`src/rtl/calc_pkg.sv`:
```
// Key/status codes and sequencer state shared with calc_top.
// The sequencer treats both status codes with bit 1 set as BUSY.
package calc_pkg;

  localparam logic [3:0] CMD_ADD  = 4'hA;
  localparam logic [3:0] CMD_SUB  = 4'hB;
  localparam logic [3:0] CMD_MUL  = 4'hC;
  localparam logic [3:0] CMD_NOP  = 4'hD;
  localparam logic [3:0] CMD_EQ   = 4'hE;
  localparam logic [3:0] CMD_BKSP = 4'hF;

  localparam logic [1:0] ST_ERR   = 2'd0;
  localparam logic [1:0] ST_READY = 2'd1;
  localparam logic [1:0] ST_BUSY  = 2'd2;

  typedef enum logic [1:0] {
    SEQ_IDLE,
    SEQ_STALL,
    SEQ_DRIVE,
    SEQ_GAP
  } seq_state_t;

  // codes 2 and 3 both block issue
  function automatic logic st_is_busy(
    input logic [1:0] st
  );
    return st[1];
  endfunction

endpackage

```
`src/rtl/calc_key_sequencer_if.sv`:
```
// Host keystroke handshake into the key sequencer.
// Master is the host, slave is the sequencer.
interface calc_key_sequencer_if;

  logic [3:0] key_in;
  logic       key_valid;
  logic       key_ready;

  modport master (
    output key_in,
    output key_valid,
    input  key_ready
  );

  modport slave (
    input  key_in,
    input  key_valid,
    output key_ready
  );

endinterface

```
`src/rtl/calc_key_sequencer_fifo.sv`:
```
// Small keystroke FIFO with flush; pointers wrap modulo DEPTH.
// Flush wins over any same-cycle push or pop.
module key_fifo #(
  parameter int DEPTH = 8
) (
  input  logic                   clk,
  input  logic                   rst_n,
  input  logic                   push,
  input  logic                   pop,
  input  logic                   flush,
  input  logic [3:0]             din,
  output logic [3:0]             dout,
  output logic [$clog2(DEPTH):0] fill,
  output logic                   full,
  output logic                   empty
);

  localparam int AW = $clog2(DEPTH);

  logic [3:0]    r_mem [DEPTH];
  logic [AW-1:0] r_wr;
  logic [AW-1:0] r_rd;
  logic [AW:0]   r_fill;

  logic w_push;
  logic w_pop;

  assign full  = (r_fill == (AW+1)'(DEPTH));
  assign empty = (r_fill == '0);
  assign fill  = r_fill;
  assign dout  = r_mem[r_rd];

  assign w_push = push && !full && !flush;
  assign w_pop  = pop && !empty && !flush;

  always_ff @(posedge clk) begin
    if (!rst_n || flush) begin
      r_wr   <= '0;
      r_rd   <= '0;
      r_fill <= '0;
    end else begin
      if (w_push) r_wr <= r_wr + AW'(1);
      if (w_pop)  r_rd <= r_rd + AW'(1);
      unique case ({w_push, w_pop})
        2'b10:   r_fill <= r_fill + (AW+1)'(1);
        2'b01:   r_fill <= r_fill - (AW+1)'(1);
        default: r_fill <= r_fill;
      endcase
    end
  end

  always_ff @(posedge clk) begin
    if (w_push) r_mem[r_wr] <= din;
  end

endmodule

```
`src/rtl/calc_key_sequencer.sv`:
```
// Replays buffered host keys onto calc_top.cmd as HOLD-cycle
// pulses separated by NOP gaps, gated on calc_top.status.
module calc_key_sequencer
  import calc_pkg::*;
#(
  parameter int HOLD_CYCLES = 4,
  parameter int GAP_CYCLES  = 2,
  parameter int DEPTH       = 8,
  parameter int TIMEOUT     = 255
) (
  input  logic                   clock,
  input  logic                   reset,
  calc_key_sequencer_if.slave    kif,
  input  logic [1:0]             calc_status,
  output logic [3:0]             cmd,
  output logic                   seq_busy,
  output logic [$clog2(DEPTH):0] fill,
  output logic                   timeout_err
);

  localparam int HMAX =
    (HOLD_CYCLES > GAP_CYCLES) ? HOLD_CYCLES : GAP_CYCLES;
  localparam int HW = $clog2(HMAX + 1);
  localparam int SW = $clog2(TIMEOUT + 1);

  seq_state_t    r_state;
  logic [3:0]    r_cmd;
  logic [HW-1:0] r_hold_cnt;
  logic [SW-1:0] r_stall_cnt;
  logic          r_timeout_err;

  logic                   w_push;
  logic                   w_pop;
  logic                   w_flush;
  logic                   w_busy;
  logic [3:0]             w_dout;
  logic [$clog2(DEPTH):0] w_fill;
  logic                   w_full;
  logic                   w_empty;

  assign w_busy        = st_is_busy(calc_status);
  assign kif.key_ready = !w_full;
  assign w_push        = kif.key_valid && !w_full;

  assign cmd         = r_cmd;
  assign fill        = w_fill;
  assign timeout_err = r_timeout_err;
  assign seq_busy    = (r_state != SEQ_IDLE) || !w_empty;

  // status only matters while a key is waiting to issue
  always_comb begin
    w_pop   = 1'b0;
    w_flush = 1'b0;
    unique case (r_state)
      SEQ_IDLE: begin
        w_pop = !w_empty && !w_busy;
      end
      SEQ_STALL: begin
        w_pop   = !w_busy;
        w_flush = w_busy &&
                  (r_stall_cnt == SW'(TIMEOUT));
      end
      default: begin
        w_pop   = 1'b0;
        w_flush = 1'b0;
      end
    endcase
  end

  key_fifo #(
    .DEPTH (DEPTH)
  ) u_fifo (
    .clk   (clock),
    .rst_n (reset),
    .push  (w_push),
    .pop   (w_pop),
    .flush (w_flush),
    .din   (kif.key_in),
    .dout  (w_dout),
    .fill  (w_fill),
    .full  (w_full),
    .empty (w_empty)
  );

  always_ff @(posedge clock) begin
    if (!reset) begin
      r_state       <= SEQ_IDLE;
      r_cmd         <= CMD_NOP;
      r_hold_cnt    <= '0;
      r_stall_cnt   <= '0;
      r_timeout_err <= 1'b0;
    end else begin
      unique case (r_state)
        SEQ_IDLE: begin
          if (w_pop) begin
            r_state    <= SEQ_DRIVE;
            r_cmd      <= w_dout;
            r_hold_cnt <= HW'(1);
          end else if (!w_empty) begin
            r_state     <= SEQ_STALL;
            r_stall_cnt <= SW'(1);
          end
        end
        SEQ_STALL: begin
          if (w_pop) begin
            r_state    <= SEQ_DRIVE;
            r_cmd      <= w_dout;
            r_hold_cnt <= HW'(1);
          end else if (w_flush) begin
            r_state       <= SEQ_IDLE;
            r_timeout_err <= 1'b1;
          end else begin
            r_stall_cnt <= r_stall_cnt + SW'(1);
          end
        end
        SEQ_DRIVE: begin
          if (r_hold_cnt == HW'(HOLD_CYCLES)) begin
            r_state    <= SEQ_GAP;
            r_cmd      <= CMD_NOP;
            r_hold_cnt <= HW'(1);
          end else begin
            r_hold_cnt <= r_hold_cnt + HW'(1);
          end
        end
        SEQ_GAP: begin
          if (r_hold_cnt == HW'(GAP_CYCLES)) begin
            r_state <= SEQ_IDLE;
          end else begin
            r_hold_cnt <= r_hold_cnt + HW'(1);
          end
        end
        default: begin
          r_state <= SEQ_IDLE;
          r_cmd   <= CMD_NOP;
        end
      endcase
    end
  end

endmodule
```
`src/flat_wrapper.sv`:
```
// flat-port wrapper written by rule: the top's interface ports become plain ports
module calc_key_sequencer_flat import calc_pkg::*;
#(
  parameter int HOLD_CYCLES = 4,
  parameter int GAP_CYCLES  = 2,
  parameter int DEPTH       = 8,
  parameter int TIMEOUT     = 255
)
  (clock, reset, calc_status, cmd, seq_busy, fill, timeout_err, kif_key_in, kif_key_valid, kif_key_ready);
  calc_key_sequencer_if kif_i ();
  input  logic clock;
  input  logic reset;
  input  logic [1:0] calc_status;
  output logic [3:0] cmd;
  output logic seq_busy;
  output logic [$clog2(DEPTH):0] fill;
  output logic timeout_err;
  input wire logic [$bits(kif_i.key_in)-1:0] kif_key_in;
  input wire logic [$bits(kif_i.key_valid)-1:0] kif_key_valid;
  output wire logic [$bits(kif_i.key_ready)-1:0] kif_key_ready;
  assign kif_i.key_in = kif_key_in;
  assign kif_i.key_valid = kif_key_valid;
  assign kif_key_ready = kif_i.key_ready;
  calc_key_sequencer #(.HOLD_CYCLES(HOLD_CYCLES), .GAP_CYCLES(GAP_CYCLES), .DEPTH(DEPTH), .TIMEOUT(TIMEOUT)) u_core (.clock(clock), .reset(reset), .kif(kif_i), .calc_status(calc_status), .cmd(cmd), .seq_busy(seq_busy), .fill(fill), .timeout_err(timeout_err));
endmodule
```
`config.mk`:
```
export PLATFORM = ihp-sg13g2
export DESIGN_NAME = calc_key_sequencer_flat
export DESIGN_NICKNAME = d
export VERILOG_FILES = /design/src/rtl/calc_pkg.sv /design/src/rtl/calc_key_sequencer_if.sv /design/src/rtl/calc_key_sequencer_fifo.sv /design/src/rtl/calc_key_sequencer.sv /design/src/flat_wrapper.sv
export SDC_FILE = /design/constraint.sdc
export NUM_CORES = 1
export LEC_CHECK = 0
export BUFFER_PORTS_ARGS = -buffer_cell sg13g2_buf_2
export CELL_PAD_IN_SITES_DETAIL_PLACEMENT = 0
export CELL_PAD_IN_SITES_GLOBAL_PLACEMENT = 1
export CORE_MARGIN = 18
export CORE_UTILIZATION = 51
export CTS_BUF_LIST = sg13g2_buf_8
export DETAILED_ROUTE_END_ITERATION = 10
export PLACE_DENSITY = 0.81
export SYNTH_ARGS = -nofsm -noshare
export SYNTH_HDL_FRONTEND = slang
export SYNTH_SLANG_ARGS = --single-unit
```
`constraint.sdc`:
```
create_clock -name clock -period 1.4 [get_ports clock]
set_input_delay 0.21 -clock clock [delete_from_list [all_inputs] [get_ports clock]]
set_output_delay 0.21 -clock clock [all_outputs]
set_load 0.05 [all_outputs]
```
# After elaboration in Yosys (flattened, before gate mapping)
# Memory sizes are Yosys's and may differ from the RTL's. A register that Yosys moved wholly into a read port is not among the register bits.
# Index checks and enable logic that the tools add are counted.
[totals]
ff_bits = 28
ram_bits = 32
input_bits = 9
out_inout_bits = 11
elab_cells = 87
memories = 1
[mem_list]
columns = ["memory", "depth", "width", "rd", "rd_ports_with_merged_regs", "wr", "line_no", "source"]
rows = [
  ["u_core.u_fifo.r_mem", 8, 4, 1, 1, 1, "calc_key_sequencer_fifo.sv:20", "logic [3:0] r_mem [DEPTH];"],
]
[op_classes]
addsub = 6
n_eq_ne = 19
n_mux = 26
bitwise_logic = 1
n_reduce_logical = 26
[op_table]
columns = ["operator", "count"]
rows = [
  ["$mux W8", 4],
  ["$pmux W4 S2", 2],
  ["$pmux W8 S2", 1],
  ["$mux W3", 5],
  ["$mux W2", 6],
  ["$ne A2 B2 Y1 const B", 5],
  ["$add A3 B1 Y3 const B", 3],
  ["$pmux W3 S3", 1],
  ["$add A8 B1 Y8 const B", 1],
  ["$eq A8 B8 Y1 const B", 1],
  ["$mux W4", 2],
  ["$pmux W2 S4", 1],
  ["$reduce_bool A2 Y1", 4],
  ["$logic_and A1 B1 Y1", 7],
  ["$eq A2 B2 Y1 const B", 3],
  ["$ne A2 B1 Y1 const B", 3],
  ["$ne A3 B3 Y1 const B", 2],
  ["$reduce_and A3 Y1", 2],
  ["$logic_not A1 Y1", 5],
  ["$reduce_and A5 Y1", 1],
  ["$add A4 B1 Y4 const B", 1],
  ["$eq A2 B1 Y1 const B", 2],
  ["$eq A4 B4 Y1 const B", 1],
  ["$logic_not A4 Y1", 1],
  ["11 further kinds", 14],
]

# Longest topological paths before layout
# Gate-level depths: netlist of run 1.
[depth]
ltp_word = 8
mapped_depth = 7
ltp_nobuf = 5

# By module
# Synthesis of run 1 repeated with hierarchy kept, for this count alone.
[hier_totals]
cells_unflattened = 284
area_unflattened_um2 = 5817.0
[modules_own_cells]
columns = ["module", "instances", "cells_each", "area_per_inst_um2", "seq_area_each_um2"]
rows = [
  ["key_fifo", 1, 165, 3908.2, 2204.5],
  ["calc_key_sequencer", 1, 119, 1908.7, 881.8],
]

# Worst setup path before layout of run 1
# No wires, ideal clock.
[synth_timing]
path_kind = "reg-to-reg"
start = "register u_core.u_fifo.r_fill[0], in the netlist u_core.u_fifo.fill[0]"
end = "memory u_core.u_fifo.r_mem[5][0]"
setup_time_ns = 0.122
arrival_ns = 1.228
required_time_ns = 1.278
slack_ns = 0.050
path_stages_with_launch = 6
n_path_buf = 0
period_less_slack_ns = 1.350
cell_sequence = "dfrbpq_1 nor3_1 a21oi_1 nand3_1 nor3_2 mux2_1"
[synth_via]
elab_chain_cells = 7
[synth_lines]
columns = ["item", "line_no", "source"]
rows = [
  ["start, declared", "calc_key_sequencer_fifo.sv:23", "logic [AW:0] r_fill;"],
  ["start signal, assigned", "calc_key_sequencer_fifo.sv:45", "2'b10: r_fill <= r_fill + (AW+1)'(1);"],
  ["start signal, assigned", "calc_key_sequencer_fifo.sv:46", "2'b01: r_fill <= r_fill - (AW+1)'(1);"],
  ["start signal, assigned", "calc_key_sequencer_fifo.sv:47", "default: r_fill <= r_fill;"],
  ["$eq A4 B4 Y1 (*)", "calc_key_sequencer_fifo.sv:28", "assign full = (r_fill == (AW+1)'(DEPTH));"],
  ["$logic_not A1 Y1 (*)", "calc_key_sequencer_fifo.sv:33, calc_key_sequencer.sv:43", ""],
  ["$logic_and A1 B1 Y1", "calc_key_sequencer.sv:43", "assign w_push = kif.key_valid && !w_full;"],
  ["$logic_and A1 B1 Y1 (*) (2 in series)", "calc_key_sequencer_fifo.sv:33", "assign w_push = push && !full && !flush;"],
  ["$mux W1 (*)", "calc_key_sequencer_fifo.sv:53", "if (w_push) r_mem[r_wr] <= din;"],
  ["$mux W1 (not written as such) (*)", "calc_key_sequencer_fifo.sv:53", ""],
  ["end, declared", "calc_key_sequencer_fifo.sv:20", ""],
]
# Every way passes the cells marked *; elsewhere a longest branch is shown, timed or not.

# Worst setup path in the final report of run 1
[layout_timing]
start = "register u_core.u_fifo.r_fill[2], in the netlist u_core.u_fifo.fill[2]"
end = "output port seq_busy"
[layout_via]
elab_chain_cells = 3
[layout_lines]
columns = ["item", "line_no", "source"]
rows = [
  ["$logic_not A4 Y1", "calc_key_sequencer_fifo.sv:29", "assign empty = (r_fill == '0);"],
  ["$logic_not A1 Y1", "calc_key_sequencer.sv:48", "assign seq_busy = (r_state != SEQ_IDLE) || !w_empty;"],
  ["$logic_or A1 B1 Y1", "calc_key_sequencer.sv:48", ""],
  ["end, declared", "flat_wrapper.sv:15", "output logic seq_busy;"],
]
# Every way passes these cells.

==> results of run 1 <==
[cell usage in the layout, fill, tap and decap left out, drive strengths merged]
cell type | netlist | layout
nor3 | 8 | 8
nand3b | 2 | 2
a22oi | 4 | 4
nor4 | 2 | 2
buf | 9 | 52
nor2b | 3 | 3
dfrbpq | 63 | 63
and2 | 6 | 6
or2 | 4 | 4
or3 | 3 | 3
xor2 | 3 | 3
o21ai | 22 | 22
and4 | 3 | 3
nand2 | 13 | 13
nand2b | 7 | 7
inv | 18 | 19
mux4 | 8 | 8
nor2 | 18 | 18
a21oi | 20 | 20
nand4 | 4 | 4
mux2 | 35 | 35
or4 | 1 | 1
a21o | 1 | 1
tiehi | 1 | 63
nand3 | 11 | 11
a221oi | 5 | 5
xnor2 | 5 | 5
[logic make-up after synthesis]
logic type / Yosys count
buf+inv: 27
flops: 63
xor+xnor: 8
simple gates: 85
compound gates: 52
other cells: 1
mux: 43
[worst paths after layout]
path,end
worst min-delay path,u_core.timeout_err
worst max-delay path,seq_busy
worst min register to register,u_core.cmd[2]
worst max register to register,u_core.u_fifo.r_mem[7][1]
[worst max-delay path, stage by stage (launching register included)]
cell and delay, ns:
dfrbpq_1 0.18, buf_1 0.12, nor4_2 0.13, buf_2 0.13, and2_1 0.13, nand2b_1 0.07
buf_4 0.11
[routing by layer]
layer   vias to the layer above  track usage (%)  wire length, um
Metal3                       31            10.41             3896
Metal5                        -                0                0
Metal2                      966            17.05             4859
Metal1                     1205                -                -
Metal4                        0                0              121
[stage by stage]
step | utilization (%) | setup slack [ns] | hold slack [ns] | setup TNS (ns)
final | 62.59 | 0.08081 | 0.1897 | 0
after global routing | 62.59 | -0.002863 | 0.1921 | -0.002863
after CTS | 62.19 | 0.01937 | 0.1870 | 0
after detailed placement | 58.42 | -0.01464 | 0.2939 | -0.05474
after global placement | 58.42 | 0.04512 | 0.2848 | 0
after floorplan | - | 0.05011 | 0.2856 | 0
[sequential cells by signal (all words and copies together) (netlist names), named ones only]
register,flops
u_core.u_fifo.r_wr,3
u_core.r_stall_cnt,8
u_core.u_fifo.fill,4
u_core.u_fifo.r_rd,3
u_core.u_fifo.r_mem,32
u_core.cmd,4
u_core.timeout_err,1
u_core.r_hold_cnt,3
u_core.r_state,2
[Yosys cell counts, types with 5 or more instances]
cell type / instances
inv_1: 18
a21oi_1: 20
nand2b_1: 7
o21ai_1: 22
xnor2_1: 5
nand2_1: 13
mux4_1: 8
dfrbpq_1: 63
and2_1: 6
a221oi_1: 5
mux2_1: 34
nor2_1: 17
nand3_1: 11
[area by class of cell]
type	count	area share [%]
repair buffers	35	4.707
flip-flops and latches	63	45.75
multi-input cells	188	35.29
clock buffers	17	5.944
inverters	18	1.452
tie cells	63	6.778
clock inverters	1	0.08069
[what timing repair did]
item | 4_1_cts | 5_1_grt
gates resized for setup | 0 | 1
setup endpoints to repair | 0 | 13
setup buffers | 0 | 4
[report_power, final]
part | internal (mW) | switching (mW) | total (mW)
logic | 0.462 | 0.499 | 0.961
registers | 2.83 | 0.164 | 2.99
clock network | 0.882 | 0.499 | 1.38
==> flow_metrics.env, run 1 <==
export IMPL_final_layout_size_suffix_gt1_share_pct=11.95
export IMPL_max_cap_viol_count=0
export IMPL_yosys_area_share_simple_pct=14.16
export IMPL_worstSetupStartpoint="u_core.u_fifo.fill[2]"
export IMPL_hold_path_class="input port to flip-flop"
export IMPL_crit_type="flip-flop to primary output"
export IMPL_grt_pass1_vias=2351
export IMPL_nWellTaps=0
export IMPL_critPathMaxFanout=6
export IMPL_die_area_mm2=0.02019
export IMPL_totalWireLength_um=8876
export IMPL_grt_ovfl_total=0
export IMPL_design_core_area_mm2=0.01078
export IMPL_fmax_mhz=758.0
export IMPL_synth_area_mm2=0.005739
export IMPL_gp_congestion=0.4558
export IMPL_yosys_most_used_dff="dfrbpq_1"
export IMPL_start_kind="flip-flop"
export IMPL_drv_fanout=1
export IMPL_postCtsHoldBufs=0
export IMPL_num_vias=2202
export IMPL_drtIter0Drc=135
export IMPL_power_leakage_nw=287.1
export IMPL_skew_ns=0.004825
export IMPL_min_from="reset"
export IMPL_h_tree_depth=4
export IMPL_via_per_inst=5.719
export IMPL_seq_area_mm2=0.003086
export IMPL_min_period_over_period_pct=94.23
export IMPL_rr_worst_depth=7
export IMPL_cts_buffers=17
export IMPL_avgSynthCellArea_um2=20.57
export IMPL_insertion_delay_ns=0.22
export IMPL_ys_ff_latch=63
export IMPL_num_rows=27
export IMPL_reg2reg_slack_ns=0.11
export IMPL_setup_violations_final=0
export IMPL_cts_root_buf="buf_8"
export IMPL_synth_area_leaders="dfrbpq_1, mux2_1, mux4_1"
export IMPL_hold_viol=0
export IMPL_wire_per_inst_um=23.05
export IMPL_grt_pass1_wl_um=14590
export IMPL_initial_core_util_pct=53.25
export IMPL_finalMaxSlewViolations=0
export IMPL_ant_nets=0
export IMPL_grt_util_all_layers_pct=6.670
export IMPL_syn_to_final_growth_pct=17.55
export IMPL_post_dp_cell_area_mm2=0.006296
export IMPL_synth_mux_area_share_pct=16.41
export IMPL_die_x_um=142.1
export IMPL_antenna_found_initial=0
export IMPL_violations="max-fanout violations"
export IMPL_die_h_um=142.1
export IMPL_peakVddDrop_v=0.006498
export IMPL_min_period_ns=1.319
export IMPL_synth_xor_area_share_pct=2.023
export IMPL_fin_cells=385
export IMPL_pin_count=20
export IMPL_synth_top_area_share_pct=53.78
export IMPL_multiInputGateArea_mm2=0.002380
export IMPL_cp_end_kind="primary output"
export IMPL_path_clk_slew_ns=0.03
export IMPL_diodes=0
export IMPL_slew_headroom_pct=85.50
export IMPL_synth_cells=279
export IMPL_synth_compound_area_share_pct=8.882
export IMPL_synth_seq_area_share_pct=53.78
export IMPL_hold_path_cell_count=3
export IMPL_tightest_slew_ns=0.3635
export IMPL_fillers=547
export IMPL_critPathArrivalTime_ns=1.11
export IMPL_r2r_start="u_core.r_stall_cnt[4]"
export IMPL_drc_errors=0
export IMPL_place_inst=363
export IMPL_synth_comb_area_leader="multiplexers"
export IMPL_power_density_mw_per_mm2=791.1
export IMPL_outcome="complete, but fails checks"
export IMPL_power_mw=5.337
export IMPL_yosys_cell_types_count=35
export IMPL_cts_sinks=63
export IMPL_cts_tree="built"
export IMPL_dpl_hpwl_um=6620
export IMPL_yosysWarnings=1
export IMPL_first_pass_iters=4
export IMPL_nNetsFinal=395
export IMPL_final_area_mm2=0.006746
export IMPL_yosysTopAreaCell="dfrbpq_1"
export IMPL_cp_required_ns=1.19
export IMPL_grt_max_degree=17
export IMPL_clk_path_buf_depth=2
export IMPL_io_buffers=18
Note: power is estimated with default switching activity, not from simulation.
==> run 2, diff against run 1 <==
--- a/config.mk
+++ b/config.mk
@@ -9,10 +9,12 @@
 export CELL_PAD_IN_SITES_DETAIL_PLACEMENT = 0
 export CELL_PAD_IN_SITES_GLOBAL_PLACEMENT = 1
 export CORE_MARGIN = 18
-export CORE_UTILIZATION = 51
+export CORE_UTILIZATION = 55
 export CTS_BUF_LIST = sg13g2_buf_8
 export DETAILED_ROUTE_END_ITERATION = 10
-export PLACE_DENSITY = 0.81
+export PLACE_DENSITY = 0.87
+export RECOVER_POWER = 100
 export SYNTH_ARGS = -nofsm -noshare
 export SYNTH_HDL_FRONTEND = slang
+export SYNTH_HIERARCHICAL = 1
 export SYNTH_SLANG_ARGS = --single-unit
==> constraint.sdc (replaced) <==
create_clock -name clock -period 1.7 [get_ports clock]
set_input_delay 0.255 -clock clock [delete_from_list [all_inputs] [get_ports clock]]
set_output_delay 0.255 -clock clock [all_outputs]
set_load 0.05 [all_outputs]
==> flow_metrics.env, run 2 <==
export IMPL_setup_tns_ns=0
export IMPL_outcome="complete, but fails checks"
export IMPL_pin_count=20
export IMPL_critPathArrivalTime_ns=1.67
export IMPL_setup_violations_final=0
export IMPL_grt_pass1_wl_um=14660
export IMPL_r2r_start="u_core/r_stall_cnt[2]"
export IMPL_skew_ns=0.003390
export IMPL_diodes=0
export IMPL_synth_area_leaders="dfrbpq_1, mux2_1, mux4_1"
export IMPL_die_h_um=138.8
export IMPL_tightest_slew_ns=0.3895
export IMPL_yosys_most_used_dff="dfrbpq_1"
export IMPL_wl_metal4_um=129
export IMPL_start_kind="flip-flop"
export IMPL_peakVddDrop_v=0.005867
export IMPL_max_cap_viol_count=0
export IMPL_ys_top_cells_by_count="dfrbpq_1, mux2_1, a21oi_1, nor2_1, inv_1"
export IMPL_synth_seq_area_share_pct=53.06
export IMPL_wl_metal2_um=4993
export IMPL_grt_ovfl_total=0
export IMPL_final_cell_mix="dfrbpq_1, tiehi, mux2_1, buf_1"
export IMPL_ant_nets=0
export IMPL_design_core_area_mm2=0.01005
export IMPL_yosysWarnings=5
export IMPL_num_rows=26
export IMPL_path_clk_slew_ns=0.03
export IMPL_hold_viol=0
export IMPL_postCtsHoldBufs=0
export IMPL_die_x_um=138.8
export IMPL_synth_cells=284
export IMPL_avgSynthCellArea_um2=20.48
export IMPL_synth_area_mm2=0.005817
export IMPL_drtIter0Drc=151
export IMPL_violations="max-fanout violations"
export IMPL_layout_setup_ws_ns=0.1360
export IMPL_io_buffers=18
export IMPL_cp_top_family="simple AND/OR/NAND/NOR gates"
export IMPL_cp_num_buf_inv=1
export IMPL_critPathSlowestCell="and4_2"
export IMPL_crit_type="flip-flop to flip-flop"
export IMPL_synth_top_area_share_pct=53.06
export IMPL_die_area_mm2=0.01928
export IMPL_metal3WireLength_um=3800
export IMPL_fmax_mhz=639.4
export IMPL_final_layout_size_suffix_gt1_share_pct=9.278
export IMPL_yosysTopAreaCell="dfrbpq_1"
export IMPL_insertion_delay_ns=0.22
export IMPL_nWellTaps=0
export IMPL_grt_util_all_layers_pct=6.866
export IMPL_min_period_over_period_pct=92.00
export IMPL_cts_tree="built"
export IMPL_slew_headroom_pct=84.46
export IMPL_reg_top3="u_core/u_fifo/r_mem x32, u_core/r_stall_cnt x8"
export IMPL_finalMaxSlewViolations=0
export IMPL_fin_cells=388
export IMPL_min_period_ns=1.564
export IMPL_ys_ff_latch=63
export IMPL_holdWs_ns=0.2699
export IMPL_via_per_inst=5.709
export IMPL_totalWireLength_um=8923
export IMPL_power_density_mw_per_mm2=617.6
export IMPL_cts_root_buf="buf_8"
export IMPL_syn_to_final_growth_pct=17.06
export IMPL_yosys_cell_types_count=35
export IMPL_cp_end_kind="flip-flop"
export IMPL_critPathMaxFanout=5
export IMPL_hold_path_class="input port to flip-flop"
export IMPL_drv_fanout=1
export IMPL_top_register="u_core/u_fifo/r_mem"
export IMPL_nNetsFinal=398
export IMPL_antenna_found_initial=0
export IMPL_synthMostInstantiatedCell="dfrbpq_1"
export IMPL_initial_core_util_pct=57.89
export IMPL_first_pass_iters=4
export IMPL_pre_cts_ws_ns=0.08409
export IMPL_dpl_hpwl_um=6675
export IMPL_place_inst=370
export IMPL_cts_buffers=17
export IMPL_slowest_delay_ns=0.23
export IMPL_h_tree_depth=4
export IMPL_num_vias=2215
export IMPL_cp_required_ns=1.80
export IMPL_worstPathCellList="and4_2, and3_2, nand2_1, nor3_2, buf_2, nand2b_1, nor2_1, nand3_1, mux2_1"
export IMPL_wire_per_inst_um=23.00
export IMPL_gp_congestion=0.4560
export IMPL_worstSetupStartpoint="u_core/r_stall_cnt[2]"
export IMPL_largest_register_ff_count=32
export IMPL_grt_pass1_vias=2410
export IMPL_min_from="reset"
export IMPL_drc_errors=0
export IMPL_cts_sinks=63
export IMPL_clk_path_buf_depth=2
export IMPL_grt_max_degree=17
export IMPL_power_leakage_nw=237.6
## run 2: cell types whose count changed in the layout (fill, tap and decap cells not counted), sizes merged, moves of 3 or more
cell / change
mux2: +8
a21o: +4
a22oi: -4
nand3: -3
and2: -3
nand2b: +8
and3: +7
o21ai: -7
## run 2: power by group
part	internal (mW)	total, mW	switching (mW)
sequential	2.31	2.41	0.102
clock	0.726	1.12	0.396
combinational	0.324	0.671	0.347
total	3.36	4.21	0.845
## run 2: per-stage QoR
step	area (um2)	total power, mW	utilization, %
after floorplan	6260	2.964	-
after global routing	6809	4.374	67.77
after CTS	6828	4.243	67.95
after detailed placement	6421	3.109	63.90
after global placement	6421	3.098	63.90
final	6809	4.206	67.77
## run 2: cell type report
class	count	area (um2)
flip-flops and latches	63	3086
clock inverters	1	5.443
multi-input cells	191	2486
fillers	488	3239
tie cells	63	457.2
repair buffers	37	286.7
inverters	16	87.09
clock buffers	17	401.0
## run 2: cell families (layout without fill, tap and decap cells)
family / Yosys count / count (layout) / share of synthesized area (%)
buffers and inverters: 28 / 71 / 3.930
and+or+nand+nor: 91 / 91 / 15.13
AOI/OAI and AO/OA: 42 / 42 / 7.236
other: 2 / 63 / 0.2495
muxes: 51 / 51 / 18.65
xor gates and xnor gates: 7 / 7 / 1.747
DFF: 63 / 63 / 53.06
## run 2: tightest hold or removal path: stages
cell and delay (ns):
buf_2 0.06, inv_1 0.09, nor2_1 0.06
## run 2: worst paths after layout
path	endpoint	slack [ns]	cells past startpoint
worst max-delay path	u_core/u_fifo/r_mem[7][2]	0.14	9
worst min-delay path	u_core/r_hold_cnt[0]	0.27	3
worst max register to register	u_core/u_fifo/r_mem[7][2]	0.14	9
worst min register to register	u_core/timeout_err	0.28	2
## run 2: timing repair
action	in CTS	in global routing
setup endpoints to repair	0	17
setup buffers	0	0
gates resized for setup	0	3
## run 2: routing by layer
| layer | GRT usage (%) | part of all wire [%] | vias up |
|---|---|---|---|
| Metal1 | - | - | 1209 |
| Metal2 | 17.76 | 56 | 983 |
| Metal3 | 10.49 | 43 | 23 |
| Metal4 | 0.1453 | 1.4 | 0 |
| Metal5 | 0 | 0 | - |
==> run 3, diff against run 2 <==
==> constraint.sdc (replaced) <==
create_clock -name clock -period 1.85 [get_ports clock]
set_input_delay 0.2775 -clock clock [delete_from_list [all_inputs] [get_ports clock]]
set_output_delay 0.2775 -clock clock [all_outputs]
set_load 0.05 [all_outputs]
==> flow_metrics.env, run 3 (same netlist as run 2, synthesis figures left out) <==
export IMPL_max_cap_viol_count=0
export IMPL_slew_headroom_pct=83.43
export IMPL_diodes=0
export IMPL_wire_per_inst_um=23.18
export IMPL_rsz0062_at_grt="false"
export IMPL_cp_required_ns=1.95
export IMPL_die_x_um=138.8
export IMPL_start_kind="flip-flop"
export IMPL_first_pass_iters=4
export IMPL_pin_count=20
export IMPL_skew_ns=0.003812
export IMPL_grt_util_all_layers_pct=6.825
export IMPL_power_density_mw_per_mm2=571.9
export IMPL_drtIter0Drc=205
export IMPL_critPathMaxFanout=5
export IMPL_insertion_delay_ns=0.22
export IMPL_initial_core_util_pct=57.89
export IMPL_hold_path_class="input port to flip-flop"
export IMPL_cp_end_kind="flip-flop"
export IMPL_min_period_over_period_pct=89.53
export IMPL_crit_type="flip-flop to flip-flop"
export IMPL_fillers=484
export IMPL_grt_pass1_vias=2282
export IMPL_antenna_found_initial=0
export IMPL_outcome="complete, but fails checks"
export IMPL_cts_sinks=63
export IMPL_violations="max-fanout violations"
export IMPL_place_inst=363
export IMPL_design_core_area_mm2=0.01005
export IMPL_critPathArrivalTime_ns=1.76
export IMPL_fmax_mhz=603.8
export IMPL_via_per_inst=5.803
export IMPL_reg_top3="u_core/u_fifo/r_mem x32, u_core/r_stall_cnt x8"
export IMPL_path_clk_slew_ns=0.03
export IMPL_cts_resized=0
export IMPL_hold_viol=0
export IMPL_postCtsHoldBufs=0
export IMPL_layout_setup_ws_ns=0.1937
export IMPL_postCtsSetupBuffers=0
export IMPL_io_buffers=18
export IMPL_cts_buffers=17
export IMPL_pre_cts_ws_ns=0.1845
export IMPL_finalMaxSlewViolations=0
export IMPL_syn_to_final_growth_pct=15.85
export IMPL_dpl_hpwl_um=6641
export IMPL_die_area_mm2=0.01928
export IMPL_grt_ovfl_total=0
export IMPL_top_register="u_core/u_fifo/r_mem"
export IMPL_gp_congestion=0.4555
export IMPL_grt_pass1_wl_um=14280
export IMPL_power_leakage_nw=242.8
export IMPL_min_period_ns=1.656
export IMPL_tightest_slew_ns=0.4155
export IMPL_nNetsFinal=391
export IMPL_num_rows=26
export IMPL_largest_register_ff_count=32
export IMPL_grt_max_degree=17
export IMPL_drv_fanout=1
export IMPL_peakVddDrop_v=0.004827
export IMPL_ant_nets=0
export IMPL_cts_tree="built"
export IMPL_num_vias=2211
export IMPL_cts_root_buf="buf_8"
export IMPL_final_cell_mix="dfrbpq_1, tiehi, mux2_1, buf_1"
export IMPL_final_layout_size_suffix_gt1_share_pct=8.136
export IMPL_fin_cells=381
export IMPL_setup_tns_ns=0
export IMPL_drc_errors=0
export IMPL_h_tree_depth=4
export IMPL_clk_path_buf_depth=2
export IMPL_setup_violations_final=0
export IMPL_die_h_um=138.8
export IMPL_totalWireLength_um=8830
export IMPL_nWellTaps=0
## run 3: cell type report
cell class | count | area, um2 | share of cell area, %
repair buffers | 30 | 232.2 | 3.446
clock buffers | 17 | 401.0 | 5.950
flip-flops and latches | 63 | 3086 | 45.80
tie cells | 63 | 457.2 | 6.785
clock inverters | 1 | 5.443 | 0.08078
inverters | 16 | 87.09 | 1.292
multi-input cells | 191 | 2469 | 36.65
## run 3: per-stage QoR
step / hold WS, ns / instance area [um2] / utilization [%] / total power, mW
6_report: 0.2429 / 6739 / 67.06 / 3.854
5_1_grt: 0.2340 / 6739 / 67.06 / 4.011
2_1_floorplan: 0.2761 / 6260 / - / 2.724
3_5_place_dp: 0.2870 / 6369 / 63.38 / 2.855
3_3_place_gp: 0.2708 / 6369 / 63.38 / 2.839
4_1_cts: 0.2383 / 6775 / 67.43 / 3.894
## run 3: critical path, stage by stage (launching register included)
cell      delay (ns)
dfrbpq_1        0.21
and4_2          0.22
and3_2          0.19
nand2_1         0.09
nor3_1          0.16
buf_1           0.14
nand2b_1        0.10
nor2_1          0.06
nand2_1         0.15
mux2_1          0.21
## run 3: path summary, 6_finish.rpt
path | startpoint | endpoint | slack [ns] | depth (start not counted)
max | u_core/r_stall_cnt[1] | u_core/u_fifo/r_mem[3][2] | 0.19 | 9
min | reset | u_core/r_hold_cnt[2] | 0.24 | 2
max reg2reg | u_core/r_stall_cnt[1] | u_core/u_fifo/r_mem[3][2] | 0.19 | 9
min reg2reg | u_core/timeout_err | u_core/timeout_err | 0.29 | 2
## run 3: routing by layer
layer   GRT usage, %  wire, um
Metal5             0         0
Metal3         10.11      3779
Metal4             0        55
Metal2         18.22      4996
## run 3: report_power, final
part           switching, mW  internal, mW
registers             0.0927          2.12
clock network          0.363         0.667
logic                  0.317         0.290
total                  0.773          3.08
